File: config.mk
export PLATFORM = ihp-sg13g2
export DESIGN_NAME = fpcvt_result_buf
export DESIGN_NICKNAME = d
export VERILOG_FILES = /design/src/rtl/fpcvt_result_buf.sv
export SDC_FILE = /design/constraint.sdc
export NUM_CORES = 1
export LEC_CHECK = 0
export ABC_AREA = 0
export BUFFER_PORTS_ARGS = -buffer_cell sg13g2_buf_2
export CAP_MARGIN = 40
export CORE_MARGIN = 20
export CORE_UTILIZATION = 35
export CTS_CLUSTER_DIAMETER = 200
export CTS_CLUSTER_SIZE = 7
export DETAILED_ROUTE_END_ITERATION = 7
export GPL_TIMING_DRIVEN = 0
export PLACE_DENSITY = 0.49
export SLEW_MARGIN = 20
export SYNTH_ARGS = -nofsm -noshare
export SYNTH_HDL_FRONTEND = slang
export SYNTH_SLANG_ARGS = --single-unit
File: constraint.sdc
create_clock -name clk -period 2 [get_ports clk]
set_clock_uncertainty 0.2 [all_clocks]
set_input_delay 0.4 -clock clk [delete_from_list [all_inputs] [get_ports clk]]
set_output_delay 0.4 -clock clk [all_outputs]
set_load 0.05 [all_outputs]
File: src/rtl/fpcvt_result_buf.sv
// rtl/fpcvt_result_buf.sv - result queue between the FP-to-int converter and integer writeback
// Circular FIFO of {data, alt, tag} with registered skid stall and a sticky overflow flag.
module fpcvt_result_buf #(
    parameter int DEPTH = 4,
    parameter int WIDTH = 65,
    parameter int TAGW  = 9
) (
    input  logic                     clk,
    input  logic                     rst,
    input  logic                     in_en,
    input  logic [WIDTH-1:0]         in_data,
    input  logic                     in_alt,
    input  logic [TAGW-1:0]          in_tag,
    input  logic                     flush,
    input  logic                     out_rdy,
    output logic                     out_vld,
    output logic [WIDTH-1:0]         out_data,
    output logic                     out_alt,
    output logic [TAGW-1:0]          out_tag,
    output logic                     stall,
    output logic [$clog2(DEPTH):0]   count,
    output logic                     ovf
);
    localparam int AW = $clog2(DEPTH);
    localparam int CW = AW + 1;
    localparam logic [CW-1:0] L_FULL = CW'(DEPTH);
    localparam logic [CW-1:0] L_HIGH = CW'(DEPTH - 1);

    logic [WIDTH-1:0] r_data [DEPTH];
    logic             r_alt  [DEPTH];
    logic [TAGW-1:0]  r_tag  [DEPTH];
    logic [AW-1:0]    r_wr_ptr;
    logic [AW-1:0]    r_rd_ptr;
    logic [CW-1:0]    r_count;
    logic             r_stall;
    logic             r_ovf;

    logic             w_full;
    logic             w_pop;
    logic             w_push;
    logic             w_drop;
    logic [CW-1:0]    w_count_nxt;

    assign out_vld = (r_count != '0);
    assign w_full  = (r_count == L_FULL);
    assign w_pop   = out_vld & out_rdy & ~flush;
    // A full queue still accepts a result when the head leaves in the same cycle.
    assign w_push  = in_en & ~flush & (~w_full | w_pop);
    assign w_drop  = in_en & ~flush & w_full & ~w_pop;

    always_comb begin
        w_count_nxt = r_count;
        if (w_push && !w_pop) begin
            w_count_nxt = r_count + CW'(1);
        end else if (!w_push && w_pop) begin
            w_count_nxt = r_count - CW'(1);
        end
    end

    always_ff @(posedge clk) begin
        if (rst) begin
            r_wr_ptr <= '0;
            r_rd_ptr <= '0;
            r_count  <= '0;
            r_stall  <= 1'b0;
            r_ovf    <= 1'b0;
        end else if (flush) begin
            r_wr_ptr <= '0;
            r_rd_ptr <= '0;
            r_count  <= '0;
            r_stall  <= 1'b0;
        end else begin
            if (w_push) begin
                r_wr_ptr <= r_wr_ptr + AW'(1);
            end
            if (w_pop) begin
                r_rd_ptr <= r_rd_ptr + AW'(1);
            end
            r_count <= w_count_nxt;
            // Raised one entry early so the converter stage has a cycle of skid.
            r_stall <= (w_count_nxt >= L_HIGH);
            if (w_drop) begin
                r_ovf <= 1'b1;
            end
        end
    end

    always_ff @(posedge clk) begin
        if (!rst && w_push) begin
            r_data[r_wr_ptr] <= in_data;
            r_alt[r_wr_ptr]  <= in_alt;
            r_tag[r_wr_ptr]  <= in_tag;
        end
    end

    assign out_data = out_vld ? r_data[r_rd_ptr] : '0;
    assign out_alt  = out_vld ? r_alt[r_rd_ptr]  : 1'b0;
    assign out_tag  = out_vld ? r_tag[r_rd_ptr]  : '0;
    assign stall    = r_stall;
    assign count    = r_count;
    assign ovf      = r_ovf;
endmodule

File: ihp-sg13g2_excerpts/config.mk
# Excerpt of ihp-sg13g2/config.mk
# The design's config.mk overrides what is set with ?=.
export DONT_USE_CELLS += \
sg13g2_lgcp_1 \
sg13g2_sighold \
sg13g2_slgcp_1 \
sg13g2_dfrbp_2
export IO_PLACER_V ?= Metal2
export IO_PLACER_H ?= Metal3
export CORE_MARGIN ?= 17.5
export PLACE_DENSITY ?= 0.65
export MIN_ROUTING_LAYER    ?= Metal2
export MAX_ROUTING_LAYER    ?= Metal5
File: ihp-sg13g2_excerpts/tech.lef
# Excerpt of ihp-sg13g2/lef/sg13g2_tech.lef
LAYER Metal2
  TYPE ROUTING ;
  DIRECTION VERTICAL ;
  PITCH 0.48 ;
  WIDTH 0.20 ;
END Metal2
LAYER Metal3
  TYPE ROUTING ;
  DIRECTION HORIZONTAL ;
  PITCH 0.42 ;
  WIDTH 0.20 ;
END Metal3
LAYER Metal4
  TYPE ROUTING ;
  DIRECTION VERTICAL ;
  PITCH 0.48 ;
  WIDTH 0.20 ;
END Metal4
LAYER Metal5
  TYPE ROUTING ;
  DIRECTION HORIZONTAL ;
  PITCH 0.42 ;
  WIDTH 0.20 ;
END Metal5
# Excerpt of ihp-sg13g2/lef/sg13g2_stdcell.lef
SITE CoreSite
  CLASS CORE ;
  SIZE 0.48 BY 3.78 ;
END CoreSite
File: ihp-sg13g2_excerpts/setRC.tcl
# Excerpt of ihp-sg13g2/setRC.tcl
# Resistance in kohm and capacitance in pF, per um of wire. Final timing uses extracted values instead.
set_layer_rc -layer Metal2 -resistance 2.53519E-03 -capacitance 1.69121E-04
set_layer_rc -layer Metal3 -resistance 1.54329E-03 -capacitance 1.82832E-04
set_layer_rc -layer Metal4 -resistance 6.31424E-04 -capacitance 1.66454E-04
set_layer_rc -layer Metal5 -resistance 6.84051E-04 -capacitance 8.57431E-05
set_wire_rc -signal -resistance 2.07259E-03 -capacitance 1.73072E-04
set_wire_rc -clock -resistance 2.48603E-03 -capacitance 1.44812E-04
File: ihp-sg13g2_excerpts/cells.lib
/* Parts of the Liberty data used for synthesis and timing (excerpt, values as in the source). It
   holds, for a selection of cell families, the type with the most instances after synthesis (run
   1). Some cells of the worst setup path after layout (run 1) are included. Some of that path's
   arcs have their delay table, with only the index points near the path's slews and loads.
   Everything else is left out. */
/* ihp-sg13g2/lib/sg13g2_stdcell_typ_1p20V_25C.lib */
library (sg13g2_stdcell_typ_1p20V_25C) {
  delay_model : table_lookup;
  capacitive_load_unit (1,pf);
  leakage_power_unit : "1pW";
  time_unit : "1ns";
  voltage_unit : "1V";
  input_threshold_pct_fall : 50;
  input_threshold_pct_rise : 50;
  nom_temperature : 25;
  nom_voltage : 1.2;
  output_threshold_pct_fall : 50;
  output_threshold_pct_rise : 50;
  slew_lower_threshold_pct_fall : 20;
  slew_lower_threshold_pct_rise : 20;
  slew_upper_threshold_pct_fall : 80;
  slew_upper_threshold_pct_rise : 80;
  operating_conditions (sg13g2_stdcell_typ_1p20V_25C) {
    process : 1;
    temperature : 25;
    voltage : 1.2;
  }
  lu_table_template (TIMING_DELAY_7x7ds1) {
    variable_1 : input_net_transition;
    variable_2 : total_output_net_capacitance;
  }
  cell (sg13g2_and2_1) {
    area : 9.072;
    cell_leakage_power : 137.61;
    pin (X) {
      direction : "output";
      function : "(A*B)";
    }
    pin (A) {
      direction : "input";
      capacitance : 0.00254256;
    }
    pin (B) {
      direction : "input";
      capacitance : 0.00253612;
    }
  }
  cell (sg13g2_and2_2) {
    area : 10.8864;
    pin (X) {
      direction : "output";
      function : "(A*B)";
      timing () {
        related_pin : "A";
        timing_sense : positive_unate;
        timing_type : combinational;
        cell_fall (TIMING_DELAY_7x7ds1) {
          index_1 ("0.0186, 0.0966, 0.174");
          index_2 ("0.001, 0.0468, 0.078");
          values ( \
            "0.0697202, 0.133796, 0.169138", \
            "0.107872, 0.173003, 0.208541", \
            "0.134047, 0.201221, 0.236696" \
          );
        }
      }
    }
    pin (A) {
      direction : "input";
      capacitance : 0.00253864;
    }
    pin (B) {
      direction : "input";
      capacitance : 0.00255322;
    }
  }
  cell (sg13g2_buf_16) {
    area : 45.36;
    pin (X) {
      direction : "output";
      function : "A";
      timing () {
        related_pin : "A";
        timing_sense : positive_unate;
        timing_type : combinational;
        cell_fall (TIMING_DELAY_7x7ds1) {
          index_1 ("0.0186, 0.0966");
          index_2 ("0.001, 0.3744");
          values ( \
            "0.0631229, 0.12956", \
            "0.100157, 0.167888" \
          );
        }
      }
    }
    pin (A) {
      direction : "input";
      capacitance : 0.0170499;
    }
  }
  cell (sg13g2_buf_8) {
    area : 23.5872;
    pin (X) {
      direction : "output";
      function : "A";
      timing () {
        related_pin : "A";
        timing_sense : positive_unate;
        timing_type : combinational;
        cell_fall (TIMING_DELAY_7x7ds1) {
          index_1 ("0.0186, 0.0966, 0.174");
          index_2 ("0.001, 0.1872, 0.312");
          values ( \
            "0.0630408, 0.128584, 0.164302", \
            "0.100198, 0.166951, 0.202729", \
            "0.124937, 0.193854, 0.229647" \
          );
        }
      }
    }
    pin (A) {
      direction : "input";
      capacitance : 0.00856578;
    }
  }
  cell (sg13g2_dfrbpq_1) {
    area : 48.9888;
    cell_leakage_power : 510.516;
    pin (Q) {
      direction : "output";
      function : "IQ";
    }
    pin (CLK) {
      direction : "input";
      capacitance : 0.00276968;
    }
    pin (D) {
      direction : "input";
      capacitance : 0.00141962;
    }
    pin (RESET_B) {
      direction : "input";
      capacitance : 0.00508666;
    }
    ff (IQ,IQN) {
      clear : "RESET_B'";
      clocked_on : "CLK";
      next_state : "D";
    }
  }
  cell (sg13g2_dfrbpq_2) {
    area : 50.8032;
    pin (Q) {
      direction : "output";
      function : "IQ";
      timing () {
        related_pin : "CLK";
        timing_sense : non_unate;
        timing_type : rising_edge;
        cell_fall (TIMING_DELAY_7x7ds1) {
          index_1 ("0.0186, 0.0966");
          index_2 ("0.001, 0.0468");
          values ( \
            "0.166796, 0.229169", \
            "0.204373, 0.266674" \
          );
        }
      }
    }
    pin (CLK) {
      direction : "input";
      capacitance : 0.00277906;
    }
    pin (D) {
      direction : "input";
      capacitance : 0.00142328;
    }
    pin (RESET_B) {
      direction : "input";
      capacitance : 0.00513072;
    }
    ff (IQ,IQN) {
      clear : "RESET_B'";
      clocked_on : "CLK";
      next_state : "D";
    }
  }
  cell (sg13g2_mux2_1) {
    area : 18.144;
    cell_leakage_power : 246.339;
    pin (X) {
      direction : "output";
      function : "(!S*A0)+(S*A1)";
    }
    pin (A0) {
      direction : "input";
      capacitance : 0.00278055;
    }
    pin (A1) {
      direction : "input";
      capacitance : 0.00288461;
    }
    pin (S) {
      direction : "input";
      capacitance : 0.00505031;
    }
  }
  cell (sg13g2_or3_2) {
    area : 14.5152;
    pin (X) {
      direction : "output";
      function : "(A+B+C)";
      timing () {
        related_pin : "C";
        timing_sense : positive_unate;
        timing_type : combinational;
        cell_fall (TIMING_DELAY_7x7ds1) {
          index_1 ("0.0186, 0.0966");
          index_2 ("0.001, 0.0468");
          values ( \
            "0.14715, 0.238257", \
            "0.176926, 0.267841" \
          );
        }
      }
    }
    pin (A) {
      direction : "input";
      capacitance : 0.00258569;
    }
    pin (B) {
      direction : "input";
      capacitance : 0.00252154;
    }
    pin (C) {
      direction : "input";
      capacitance : 0.00239671;
    }
  }
}
The excerpt's cells in the synthesized netlist (run 1).
Instances and area: dfrbpq_1 (count 311, total area 15235.5 sq um); mux2_1 (count 300, total area 5443.2 sq um); and2_1 (count 75, total area 680.4 sq um); buf_8 (count 23, total area 542.5 sq um); other types (26) (count 176, total area 3826.6 sq um); total (count 885, total area 25728.2 sq um).

Cell delays on the worst setup path of the routed design (run 1). With extracted wires. A load is pins plus wire; the timer also models wire resistance, so a delay can differ from the table's value at that load.

Kind: reg-to-output. Launch clock arrival: 0.3370 ns.

Arcs: dfrbpq_2 (pins CLK to Q, edge in and out rise to fall, input wire delay 0.0000 ns, input slew 0.0251 ns, fanout 2, output load 0.0142 pF, cell delay 0.1878 ns); buf_8 (pins A to X, edge in and out fall to fall, input wire delay 0.0002 ns, input slew 0.0349 ns, fanout 4, output load 0.0159 pF, cell delay 0.0760 ns); or3_2 (pins C to X, edge in and out fall to fall, input wire delay 0.0002 ns, input slew 0.0219 ns, fanout 3, output load 0.0301 pF, cell delay 0.2056 ns); buf_8 (pins A to X, edge in and out fall to fall, input wire delay 0.0011 ns, input slew 0.0842 ns, fanout 2, output load 0.0211 pF, cell delay 0.1014 ns); buf_16 (pins A to X, edge in and out fall to fall, input wire delay 0.0003 ns, input slew 0.0254 ns, fanout 6, output load 0.1162 pF, cell delay 0.0845 ns); buf_8 (pins A to X, edge in and out fall to fall, input wire delay 0.0016 ns, input slew 0.0371 ns, fanout 3, output load 0.0349 pF, cell delay 0.0836 ns); buf_16 (pins A to X, edge in and out fall to fall, input wire delay 0.0005 ns, input slew 0.0283 ns, fanout 8, output load 0.0487 pF, cell delay 0.0758 ns); and2_2 (pins A to X, edge in and out fall to fall, input wire delay 0.0008 ns, input slew 0.0249 ns, fanout 1, output load 0.0157 pF, cell delay 0.0933 ns); buf_8 (pins A to X, edge in and out fall to fall, input wire delay 0.0003 ns, input slew 0.0388 ns, fanout 1, output load 0.0521 pF, cell delay 0.0904 ns).

Data arrival time: 1.3412 ns. Data required time: 1.4000 ns. Slack: 0.0588 ns.

==> metrics.log, run 1 <==
INFO  metric run_status = completed
INFO  metric final_cell_mix = 311 x tiehi, 306 x dfrbpq_1, 300 x mux2_1
INFO  metric netlist_instances = 885
INFO  metric maximum_number_of_pins_on_one_net_before_global_route_repair = 9
INFO  metric launching_point_of_the_worst_reg2reg_path = count[1]$_SDFF_PP0_
INFO  metric die_height = around 310 um
INFO  metric power.density = 485 nW/um^2
INFO  metric grt_antenna_before_repair = 0
INFO  metric metal4_layer_wire_length_in_the_routed_design = about 150 um
INFO  metric tapCellCount = 0
INFO  metric avgRoutedWirePerCell = 34.3 um
INFO  metric crit_path_frequent_cell = buf_8
INFO  metric postRouteWirelength = 50,900 um
INFO  metric synth.area.mux_share = 32.3%
INFO  metric largest_family_of_logic_cells_by_synthesized_area = multiplexers
INFO  metric hold_depth = 2
INFO  metric area_growth_syn_to_layout = 32.8%
INFO  metric critical_path_peak_fanout = 8
INFO  metric rsz0062_at_grt = true
INFO  metric hold_viol_final = 0
INFO  metric clockRootBuffer = buf_8
INFO  metric cp.depth = 8
INFO  metric finish.net_count = 1,563
INFO  metric ys_types = 30
INFO  metric gpl_congestion = ~0.5
INFO  metric synth_top_area_share = between 50% and 60%
INFO  metric timing.hold.ws = just under 0.08 ns
INFO  metric num_antenna_cells = 0
INFO  metric min_period_over_period = ~97%
INFO  metric finalSetupViolations = 0
INFO  metric drt_first_iter_violations = 263
INFO  metric htree_levels = 3
INFO  metric die_w = between 300 and 400 um
INFO  metric post-route-util = approximately 47%
INFO  metric highest-signal-layer = Metal4
INFO  metric place.detailed.hpwl = between 30,000 and 40,000 um
INFO  metric dp_slack = -0.741 ns
INFO  metric logic_depth_of_the_worst_register_to_register_path = 11
INFO  metric mappedNetlistArea = 25,700 sq um
INFO  metric netlist.top_cell.by_area = dfrbpq_1
INFO  metric cp_num_buf_inv = 6
INFO  metric layout.cells.most_common = tiehi
INFO  metric yosys_warnings = 1
INFO  metric grt_pass1_wl = approximately 75,000 um
INFO  metric synth-compound-area-share = less than 1%
INFO  metric dieArea = 96,800 sq um
INFO  metric leak_pwr = 2700 nW
INFO  metric number_of_buffer_cells_added_on_primary_ports = roughly 160
INFO  metric layout.cells.non_filler = 1,485
INFO  metric grt_use_total = under 10%
INFO  metric cts_max_path_buffers = 3
INFO  metric timing.critical_path.required = between 1 and 1.5 ns
INFO  metric post_synth_and_or_nand_nor_area_fraction = under 10%
INFO  metric io-pin-count = between 150 and 200
INFO  metric starting_utilization_of_the_core_area = a little over a third
INFO  metric critical-path-top-delay-family = buffers and inverters
INFO  metric rr_endpoint = r_data[1][53]$_DFFE_PP_
INFO  metric tritoncts.num_buffers = 54
INFO  metric placed_cells_incl_taps = 1,414
INFO  metric cp_cell_sequence = buf_8 > or3_2 > buf_8 > buf_16 > buf_8 > buf_16 > and2_2 > buf_8
INFO  metric grt_pass1_vias = 9,580
INFO  metric maxSlewHeadroom = between 80% and 90%
INFO  metric globalRoute.totalOverflow = 0
INFO  metric hold_end = r_data[0][14]$_DFFE_PP_
INFO  metric yosys.area_share.xor_xnor = less than 1%
INFO  metric worst_setup_hold_path_clk_slew = around 0.030 ns
INFO  metric maxSlewViolCount = 0
INFO  metric yosys_register_bits = around 310
INFO  metric slowest_stage = or3_2
INFO  metric synth.top_cells.by_area = dfrbpq_1 59%, mux2_1 21%, mux4_1 11%, and2_1 2.6%, buf_8 2.1%
INFO  metric drv_fanout = 0
INFO  metric shortest_period_the_worst_path_allows = between 1.5 and 2 ns
INFO  metric detail_route.wirelength.metal2 = around 27,000 um
INFO  metric post-route-cell-area = between 30,000 and 40,000 sq um
INFO  metric drc_errors = 0
INFO  metric drive_gt1_share = 24.0%
INFO  metric tns = 0 ns
INFO  metric setup.worst_path.start_class = flip-flop
INFO  metric endpoint_kind = output pin
INFO  metric detailedRoute.firstPassIterationCount = 4
INFO  metric holdCritPathClass = in2reg
INFO  metric setup_slack = 0.0587 ns
INFO  metric tritoncts = built
INFO  metric max_slew.worst_pin.slew = about 0.37 ns
INFO  metric worst_hold_startpoint = in_data[14]
INFO  metric total_power = between 15 and 20 mW
INFO  metric clk_latency = roughly 0.34 ns
INFO  metric routed-via-count = approximately 8,100
INFO  metric crit_path_max_incr_delay = approximately 0.21 ns
INFO  metric syn_area_per_cell = 29.1 sq um
INFO  metric minimum_setup_slack_among_reg_to_reg_paths = roughly 0.15 ns
INFO  metric core-area = ~73,000 sq um
INFO  metric detailroute.wirelength.metal3 = roughly 24,000 um
INFO  metric arrival = approximately 1.3 ns
INFO  metric clkSinkCount = roughly 310
INFO  metric max_clock_freq = roughly 520 MHz
INFO  metric vias_per_cell = roughly 5.5
INFO  metric drv.max_cap_violation_count = 0
INFO  metric power.ir.vdd_worst = approximately 0.0052 V
INFO  metric ant_nets_after_route = 0
INFO  metric rows = roughly 70
INFO  metric detailed_place.area = approximately 30,000 sq um
INFO  metric timing.setup.critical_path_class = reg2out
INFO  metric sequential_share_of_the_synthesized_area = 59.2%
==> worst max path at each step <==
| stage | end | startpoint |
|---|---|---|
| after CTS | out_data[37] | count[0]$_SDFF_PP0_ |
| after global routing | out_data[46] | count[1]$_SDFF_PP0_ |
| after global placement | out_data[62] | count[1]$_SDFF_PP0_ |
| after detailed placement | r_data[0][22]$_DFFE_PP_ | flush |
| after floorplan | out_data[63] | count[1]$_SDFF_PP0_ |
| final | out_data[61] | count[1]$_SDFF_PP0_ |
==> final cells by class <==
type / instances / area, sq um
Multi-Input combinational cell: 500 / 9550
Sequential cell: 311 / 15200
Inverter: 4 / 21.8
Clock inverter: 1 / 10.9
Fill cell: 3990 / 38500
Timing Repair Buffer: 239 / 3420
Buffer: 62 / 1280
Clock buffer: 57 / 2390
Tie cell: 311 / 2260
==> state kept, by name, indices dropped and copies added (netlist names), named ones only <==
name / cells
r_tag: 36
count: 3
r_rd_ptr: 2
r_wr_ptr: 2
stall: 1
ovf: 1
r_data: 260
r_alt: 4
==> Yosys cell counts, drive strengths merged <==
| master | n |
|---|---|
| dfrbpq | 311 |
| mux2 | 300 |
| and2 | 75 |
| mux4 | 75 |
| buf | 69 |
| nor2 | 9 |
| o21ai | 5 |
| inv | 4 |
| nand2 | 4 |
| nor4 | 4 |
| or4 | 4 |
| a21oi | 3 |
| nand2b | 3 |
| nor2b | 3 |
| xor2 | 3 |
| a221oi | 2 |
| nand3 | 2 |
| or2 | 2 |
| a21o | 1 |
| and3 | 1 |
| nand3b | 1 |
| nor3 | 1 |
| or3 | 1 |
| tiehi | 1 |
| xnor2 | 1 |
==> routing by layer <==
metal | track usage, % | up-vias
Metal3 | 12.0 | 31
Metal5 | 0 | -
Metal1 | - | 4464
Metal2 | 15.9 | 3622
Metal4 | 0 | 0
==> cells by family (layout without fill, tap and decap cells) <==
| logic type | after synthesis | count (layout) |
|---|---|---|
| and+or+nand+nor | 110 | 110 |
| muxes | 375 | 375 |
| DFF | 311 | 311 |
| buffers and inverters | 73 | 363 |
| other | 1 | 311 |
| xor gates and xnor gates | 4 | 4 |
| AOI/OAI and AO/OA | 11 | 11 |
==> timing repair <==
item	CTS	global route
resized for setup	239	62
hold endpoints to repair	0	0
hold buffers	0	0
cloned	0	0
endpoints found under the setup margin	283	183
setup buffers	12	10
pin swaps	4	8
==> power breakdown <==
part / total, mW / switching (mW) / internal (mW)
Clock: 5.76 / 1.96 / 3.80
Combinational: 1.18 / 0.413 / 0.770
Sequential: 9.63 / 0.236 / 9.39
Total: 16.6 / 2.60 / 14.0
(Power assumes the default switching activity.)
==> run 2: changes to the inputs <==
--- a/config.mk
+++ b/config.mk
@@ -15,6 +15,7 @@
 export DETAILED_ROUTE_END_ITERATION = 7
 export GPL_TIMING_DRIVEN = 0
 export PLACE_DENSITY = 0.49
+export RECOVER_POWER = 100
 export SLEW_MARGIN = 20
 export SYNTH_ARGS = -nofsm -noshare
 export SYNTH_HDL_FRONTEND = slang
==> metrics.log, run 2 (synthesized netlist as in run 1, its figures left out) <==
INFO  metric ff_latch_area = between 15,000 and 20,000 sq um
INFO  metric num_antenna_cells = 0
INFO  metric rr_endpoint = r_data[1][53]$_DFFE_PP_
INFO  metric drv.max_cap_violation_count = 0
INFO  metric drive_gt1_share = about a quarter
INFO  metric max_clock_freq = 515 MHz
INFO  metric finish.net_count = approximately 1,600
INFO  metric max_slew.worst_pin.slew = about 0.37 ns
INFO  metric vias_per_cell = 5.47
INFO  metric cts_max_path_buffers = 3
INFO  metric power.density = 485 nW/um^2
INFO  metric arrival = approximately 1.3 ns
INFO  metric seqPwrFrac = between 50% and 60%
INFO  metric rsz0062_at_grt = true
INFO  metric detailedRoute.firstPassIterationCount = 4
INFO  metric detailed_place.area = ~30,000 sq um
INFO  metric die_height = about 310 um
INFO  metric routed-via-count = 8,117
INFO  metric drv_fanout = 0
INFO  metric setup.worst_path.start_class = flip-flop
INFO  metric layout.cells.most_common = tiehi
INFO  metric launching_point_of_the_worst_reg2reg_path = count[1]$_SDFF_PP0_
INFO  metric drc_errors = 0
INFO  metric holdCritPathClass = in2reg
INFO  metric critical_path_peak_fanout = 8
INFO  metric die_w = 311 um
INFO  metric logic_depth_of_the_worst_register_to_register_path = 11
INFO  metric shortest_period_the_worst_path_allows = between 1.5 and 2 ns
INFO  metric avgRoutedWirePerCell = 34.3 um
INFO  metric min_period_over_period = between 90% and 100%
INFO  metric run_status = completed
INFO  metric grt_pass1_wl = approximately 75,000 um
INFO  metric tapCellCount = 0
INFO  metric final_cell_mix = 311 x tiehi, 306 x dfrbpq_1, 300 x mux2_1
INFO  metric dieArea = roughly 97,000 sq um
INFO  metric tritoncts = built
INFO  metric starting_utilization_of_the_core_area = 35.4%
INFO  metric leak_pwr = 2700 nW
INFO  metric reg.largest.list = r_data (260), r_tag (36), r_alt (4)
INFO  metric p_clk_share = a little over a third
INFO  metric grt_pass1_vias = around 9,600
INFO  metric comb_pwr_share = 7.1%
INFO  metric place.detailed.hpwl = 37,400 um
INFO  metric finalSetupViolations = 0
INFO  metric tns = 0 ns
INFO  metric grt_antenna_before_repair = 0
INFO  metric io-pin-count = roughly 160
INFO  metric tritoncts.num_buffers = 54
INFO  metric minimum_setup_slack_among_reg_to_reg_paths = 0.15 ns
INFO  metric endpoint_kind = output pin
INFO  metric area_of_the_multi_input_gates = about 9600 sq um
INFO  metric rows = a little over 70
INFO  metric post-route-util = between 40% and 50%
INFO  metric clkSinkCount = 311
INFO  metric clk_latency = ~0.34 ns
INFO  metric postRouteWirelength = between 50,000 and 60,000 um
INFO  metric worst_setup_hold_path_clk_slew = about 0.030 ns
INFO  metric htree_levels = 3
INFO  metric core-area = 72,700 sq um
INFO  metric worst_hold_startpoint = in_data[14]
INFO  metric total_power = 16.6 mW
INFO  metric maximum_number_of_pins_on_one_net_before_global_route_repair = 9
INFO  metric power.ir.vdd_worst = 0.00518 V
INFO  metric hold_end = r_data[0][14]$_DFFE_PP_
INFO  metric gpl_congestion = 0.502
INFO  metric maxSlewViolCount = 0
INFO  metric grt_use_total = 6.91%
INFO  metric timing.setup.critical_path_class = reg2out
INFO  metric power.share.switching = 15.7%
INFO  metric filler_cell_count = 3,990
INFO  metric timing.critical_path.required = approximately 1.4 ns
INFO  metric ant_nets_after_route = 0
INFO  metric top_register = r_data
INFO  metric hold_depth = 2
INFO  metric drt_first_iter_violations = 266
INFO  metric switchingPower = 2.60 mW
INFO  metric clockRootBuffer = buf_8
INFO  metric maxSlewHeadroom = around 85%
INFO  metric hold_viol_final = 0
INFO  metric largest_reg_flops = 260
INFO  metric globalRoute.totalOverflow = 0
INFO  metric post-route-cell-area = 34,200 sq um
INFO  metric number_of_buffer_cells_added_on_primary_ports = ~160
INFO  metric p_int = 14.0 mW
INFO  metric area_growth_syn_to_layout = 32.8%
run 2: cell count changes in the layout (fill, tap and decap cells not counted):
cell / delta
buf_1: +1
buf_2: -1
run 2: layout make-up:
| class | instances | share of cell area, % |
|---|---|---|
| tie cells | 311 | 6.60 |
| repair buffers | 239 | 10.0 |
| clock buffers | 57 | 6.99 |
| plain buffers | 62 | 3.74 |
| flip-flops and latches | 311 | 44.6 |
| clock inverters | 1 | 0.0319 |
| inverters | 4 | 0.0637 |
| multi-input cells | 500 | 28.0 |
run 2: per-stage QoR:
stage          cells  hold WS (ns)  setup slack (ns)
6_report        1485        0.0770            0.0587
5_1_grt         1485        0.0262           -0.0646
4_1_cts         1477        0.0396           -0.0325
3_5_place_dp    1414        0.0850            -0.741
3_3_place_gp    1353        0.0870            -0.245
2_1_floorplan   1195        0.0986             0.174
run 2: power by group through the flow:
stage | clock [mW] | combinational [mW] | sequential [mW]
3_5_place_dp | 0 | 1.10 | 9.70
2_1_floorplan | 0 | 0.872 | 9.61
6_report | 5.76 | 1.18 | 9.63
5_1_grt | 6.10 | 1.29 | 9.68
4_1_cts | 5.86 | 1.17 | 9.64
3_3_place_gp | 0 | 1.08 | 9.70
run 2: layer usage:
layer,share of wire [%],vias to the layer above,wire length [um],global-route usage [%]
Metal1,-,4464,-,-
Metal2,52,3622,26700,15.9
Metal3,47,31,24100,12.0
Metal4,0.29,0,149,0
Metal5,0,-,0,0
run 2: worst max path at each step:
stage	startpoint	to	slack, ns	cells past startpoint
after floorplan	count[1]$_SDFF_PP0_	out_data[63]	0.17	5
after global placement	count[1]$_SDFF_PP0_	out_data[62]	-0.25	7
after detailed placement	flush	r_data[0][22]$_DFFE_PP_	-0.74	10
after CTS	count[0]$_SDFF_PP0_	out_data[37]	-0.03	8
after global routing	count[1]$_SDFF_PP0_	out_data[46]	-0.06	8
final	count[1]$_SDFF_PP0_	out_data[61]	0.06	8
run 2: worst max-delay path: stages, from the launching register on:
cell and delay (ns):
dfrbpq_2 0.19, buf_8 0.08, or3_2 0.21, buf_8 0.10
buf_16 0.08, buf_8 0.08, buf_16 0.08, and2_2 0.09
buf_8 0.09
run 2: what timing repair did:
| item | CTS | global route |
|---|---|---|
| resized for setup | 239 | 62 |
| setup endpoints to repair | 283 | 183 |
| setup buffers | 12 | 10 |
| pin swaps | 4 | 8 |
| hold buffers | 0 | 0 |
==> run 3: changes to the inputs <==
==> constraint.sdc (replaced) <==
create_clock -name clk -period 1.9 [get_ports clk]
set_clock_uncertainty 0.2 [all_clocks]
set_input_delay 0.38 -clock clk [delete_from_list [all_inputs] [get_ports clk]]
set_output_delay 0.38 -clock clk [all_outputs]
set_load 0.05 [all_outputs]
==> metrics.log, run 3 (synthesized netlist as in run 1, its figures left out) <==
INFO  metric drt_first_iter_violations = around 280
INFO  metric grt_antenna_before_repair = 0
INFO  metric drive_gt1_share = around a quarter
INFO  metric timing.setup.critical_path_class = reg2out
INFO  metric top_register = r_data
INFO  metric drv.max_cap_violation_count = 0
INFO  metric maxSlewViolCount = 0
INFO  metric tritoncts.num_buffers = between 50 and 60
INFO  metric gpl_congestion = around 0.5
INFO  metric tritoncts = built
INFO  metric holdCritPathClass = in2reg
INFO  metric place.detailed.hpwl = between 30,000 and 40,000 um
INFO  metric number_of_buffer_cells_added_on_primary_ports = roughly 160
INFO  metric clk_latency = between 0.3 and 0.4 ns
INFO  metric critical_path_peak_fanout = 8
INFO  metric core-area = slightly above 70,000 sq um
INFO  metric drc_errors = 0
INFO  metric starting_utilization_of_the_core_area = a little over a third
INFO  metric maxSlewHeadroom = between 80 and 90%
INFO  metric p_clk_share = a little over a third
INFO  metric globalRoute.totalOverflow = 0
INFO  metric crit_path_frequent_cell = buf_16
INFO  metric power.ir.vdd_worst = 0.00545 V
INFO  metric gr-usage-metal3 = 12.1%
INFO  metric clockRootBuffer = buf_8
INFO  metric post-route-util = about 47%
INFO  metric max_clock_freq = between 500 and 600 MHz
INFO  metric timing.hold.ws = 0.0595 ns
INFO  metric rows = between 70 and 80
INFO  metric endpoint_kind = output pin
INFO  metric maximum_number_of_pins_on_one_net_before_global_route_repair = 9
INFO  metric layout.cells.most_common = tiehi
INFO  metric hold_viol_final = 0
INFO  metric timing.critical_path.required = between 1 and 1.5 ns
INFO  metric grt_pass1_wl = 75,800 um
INFO  metric routed-via-count = slightly above 8,000
INFO  metric critical-path-top-delay-family = buffers and inverters
INFO  metric clkSinkCount = 311
INFO  metric tns = -0.167 ns
INFO  metric rsz0062_at_grt = true
INFO  metric placed_cells_incl_taps = between 1,000 and 1,500
INFO  metric avgRoutedWirePerCell = approximately 34 um
INFO  metric power.share.switching = between 15 and 20%
INFO  metric globalRoute.busiestLayer = Metal2
INFO  metric min_period_over_period = 101%
INFO  metric die_w = between 300 and 400 um
INFO  metric vias_per_cell = around 5.5
INFO  metric final_cell_mix = 311 x tiehi, 308 x dfrbpq_1, 300 x mux2_1
INFO  metric run_status = finished with violations
INFO  metric crit_path_max_incr_delay = 0.26 ns
INFO  metric reg.largest.list = r_data (260), r_tag (36), r_alt (4)
INFO  metric slowest_stage = mux4_1
INFO  metric setup_slack = -0.0186 ns
INFO  metric worst_setup_hold_path_clk_slew = about 0.030 ns
INFO  metric cp_num_buf_inv = 5
INFO  metric finalSetupViolations = 20
INFO  metric leak_pwr = around 2700 nW
INFO  metric filler_cell_count = 3,982
INFO  metric shortest_period_the_worst_path_allows = 1.92 ns
INFO  metric area_growth_syn_to_layout = 34.1%
INFO  metric max_slew.worst_pin.slew = between 0.2 and 0.3 ns
INFO  metric cp_cell_sequence = buf_8 > buf_16 > buf_16 > buf_16 > mux4_1 > and2_1 > buf_8
INFO  metric comb_pwr_share = roughly 7.2%
INFO  metric htree_levels = 3
INFO  metric metal4_usage = 0%
INFO  metric violated_checks = setup timing
INFO  metric layout.cells.non_filler = 1,491
INFO  metric arrival = between 1 and 1.5 ns
INFO  metric switchingPower = around 2.7 mW
INFO  metric setup.worst_path.start_class = flip-flop
INFO  metric die_height = a little over 300 um
INFO  metric power.density = 506 nW/um^2
INFO  metric io-pin-count = between 150 and 200
INFO  metric detailed_place.area = between 20,000 and 30,000 sq um
INFO  metric tapCellCount = 0
INFO  metric largest_reg_flops = 260
INFO  metric total_power = 17.4 mW
INFO  metric finish.net_count = between 1,500 and 2,000
INFO  metric post-route-cell-area = 34,500 sq um
INFO  metric p_int = around 15 mW
INFO  metric cts_hold_buffers = 0
INFO  metric dp_slack = -0.821 ns
INFO  metric detailedRoute.firstPassIterationCount = 4
INFO  metric postRouteWirelength = about 51,000 um
INFO  metric globalRoutemetal2Util = between 15 and 20%
INFO  metric dieArea = between 90,000 and 100,000 sq um
INFO  metric ant_nets_after_route = 0
INFO  metric seqPwrFrac = 58.1%
INFO  metric cts_max_path_buffers = 3
INFO  metric drv_fanout = 0
INFO  metric grt_pass1_vias = around 9,600
INFO  metric grt_use_total = 6.94%
INFO  metric num_antenna_cells = 0
-- run 3: cell count changes in the layout (fill, tap and decap cells not counted), sizes merged --
cell  before  now
buf      358  364
-- run 3: path summary, 6_finish.rpt --
path	cells past startpoint	end	slack, ns	startpoint
worst max register to register	11	r_data[2][16]$_DFFE_PP_	-0.02	count[1]$_SDFF_PP0_
worst min-delay path	2	r_data[0][14]$_DFFE_PP_	0.06	in_data[14]
worst max-delay path	7	out_tag[3]	-0.02	flip-flop
worst min register to register	2	ovf$_SDFFE_PP0P_	0.09	ovf$_SDFFE_PP0P_
-- run 3: layer usage --
| layer | share of wire, % | vias up | wire (um) |
|---|---|---|---|
| Metal1 | - | 4481 | - |
| Metal5 | 0 | - | 0 |
| Metal2 | 52 | 3645 | 26600 |
| Metal3 | 47 | 33 | 24200 |
| Metal4 | 0.66 | 0 | 338 |
-- run 3: area by class of cell --
cell class,count,area (sq um),area share (%)
Multi-Input combinational cell,500,9560,27.7
Buffer,62,1210,3.51
Timing Repair Buffer,245,3800,11.0
Clock inverter,1,10.9,0.0316
Clock buffer,57,2390,6.93
Inverter,4,21.8,0.0631
Tie cell,311,2260,6.54
Sequential cell,311,15200,44.2
-- run 3: power groups by stage --
stage / sequential [mW] / clock, mW / combinational (mW)
floorplan: 10.1 / 0 / 0.918
global placement: 10.2 / 0 / 1.14
detailed placement: 10.2 / 0 / 1.16
CTS: 10.1 / 6.16 / 1.26
global route: 10.2 / 6.42 / 1.36
finish: 10.1 / 6.06 / 1.25
-- run 3: what timing repair did --
item / in CTS / in global routing
endpoints found under the setup margin: 343 / 225
setup buffers: 19 / 10
pin swaps: 11 / 8
cloned: 0 / 0
resized for setup: 308 / 52
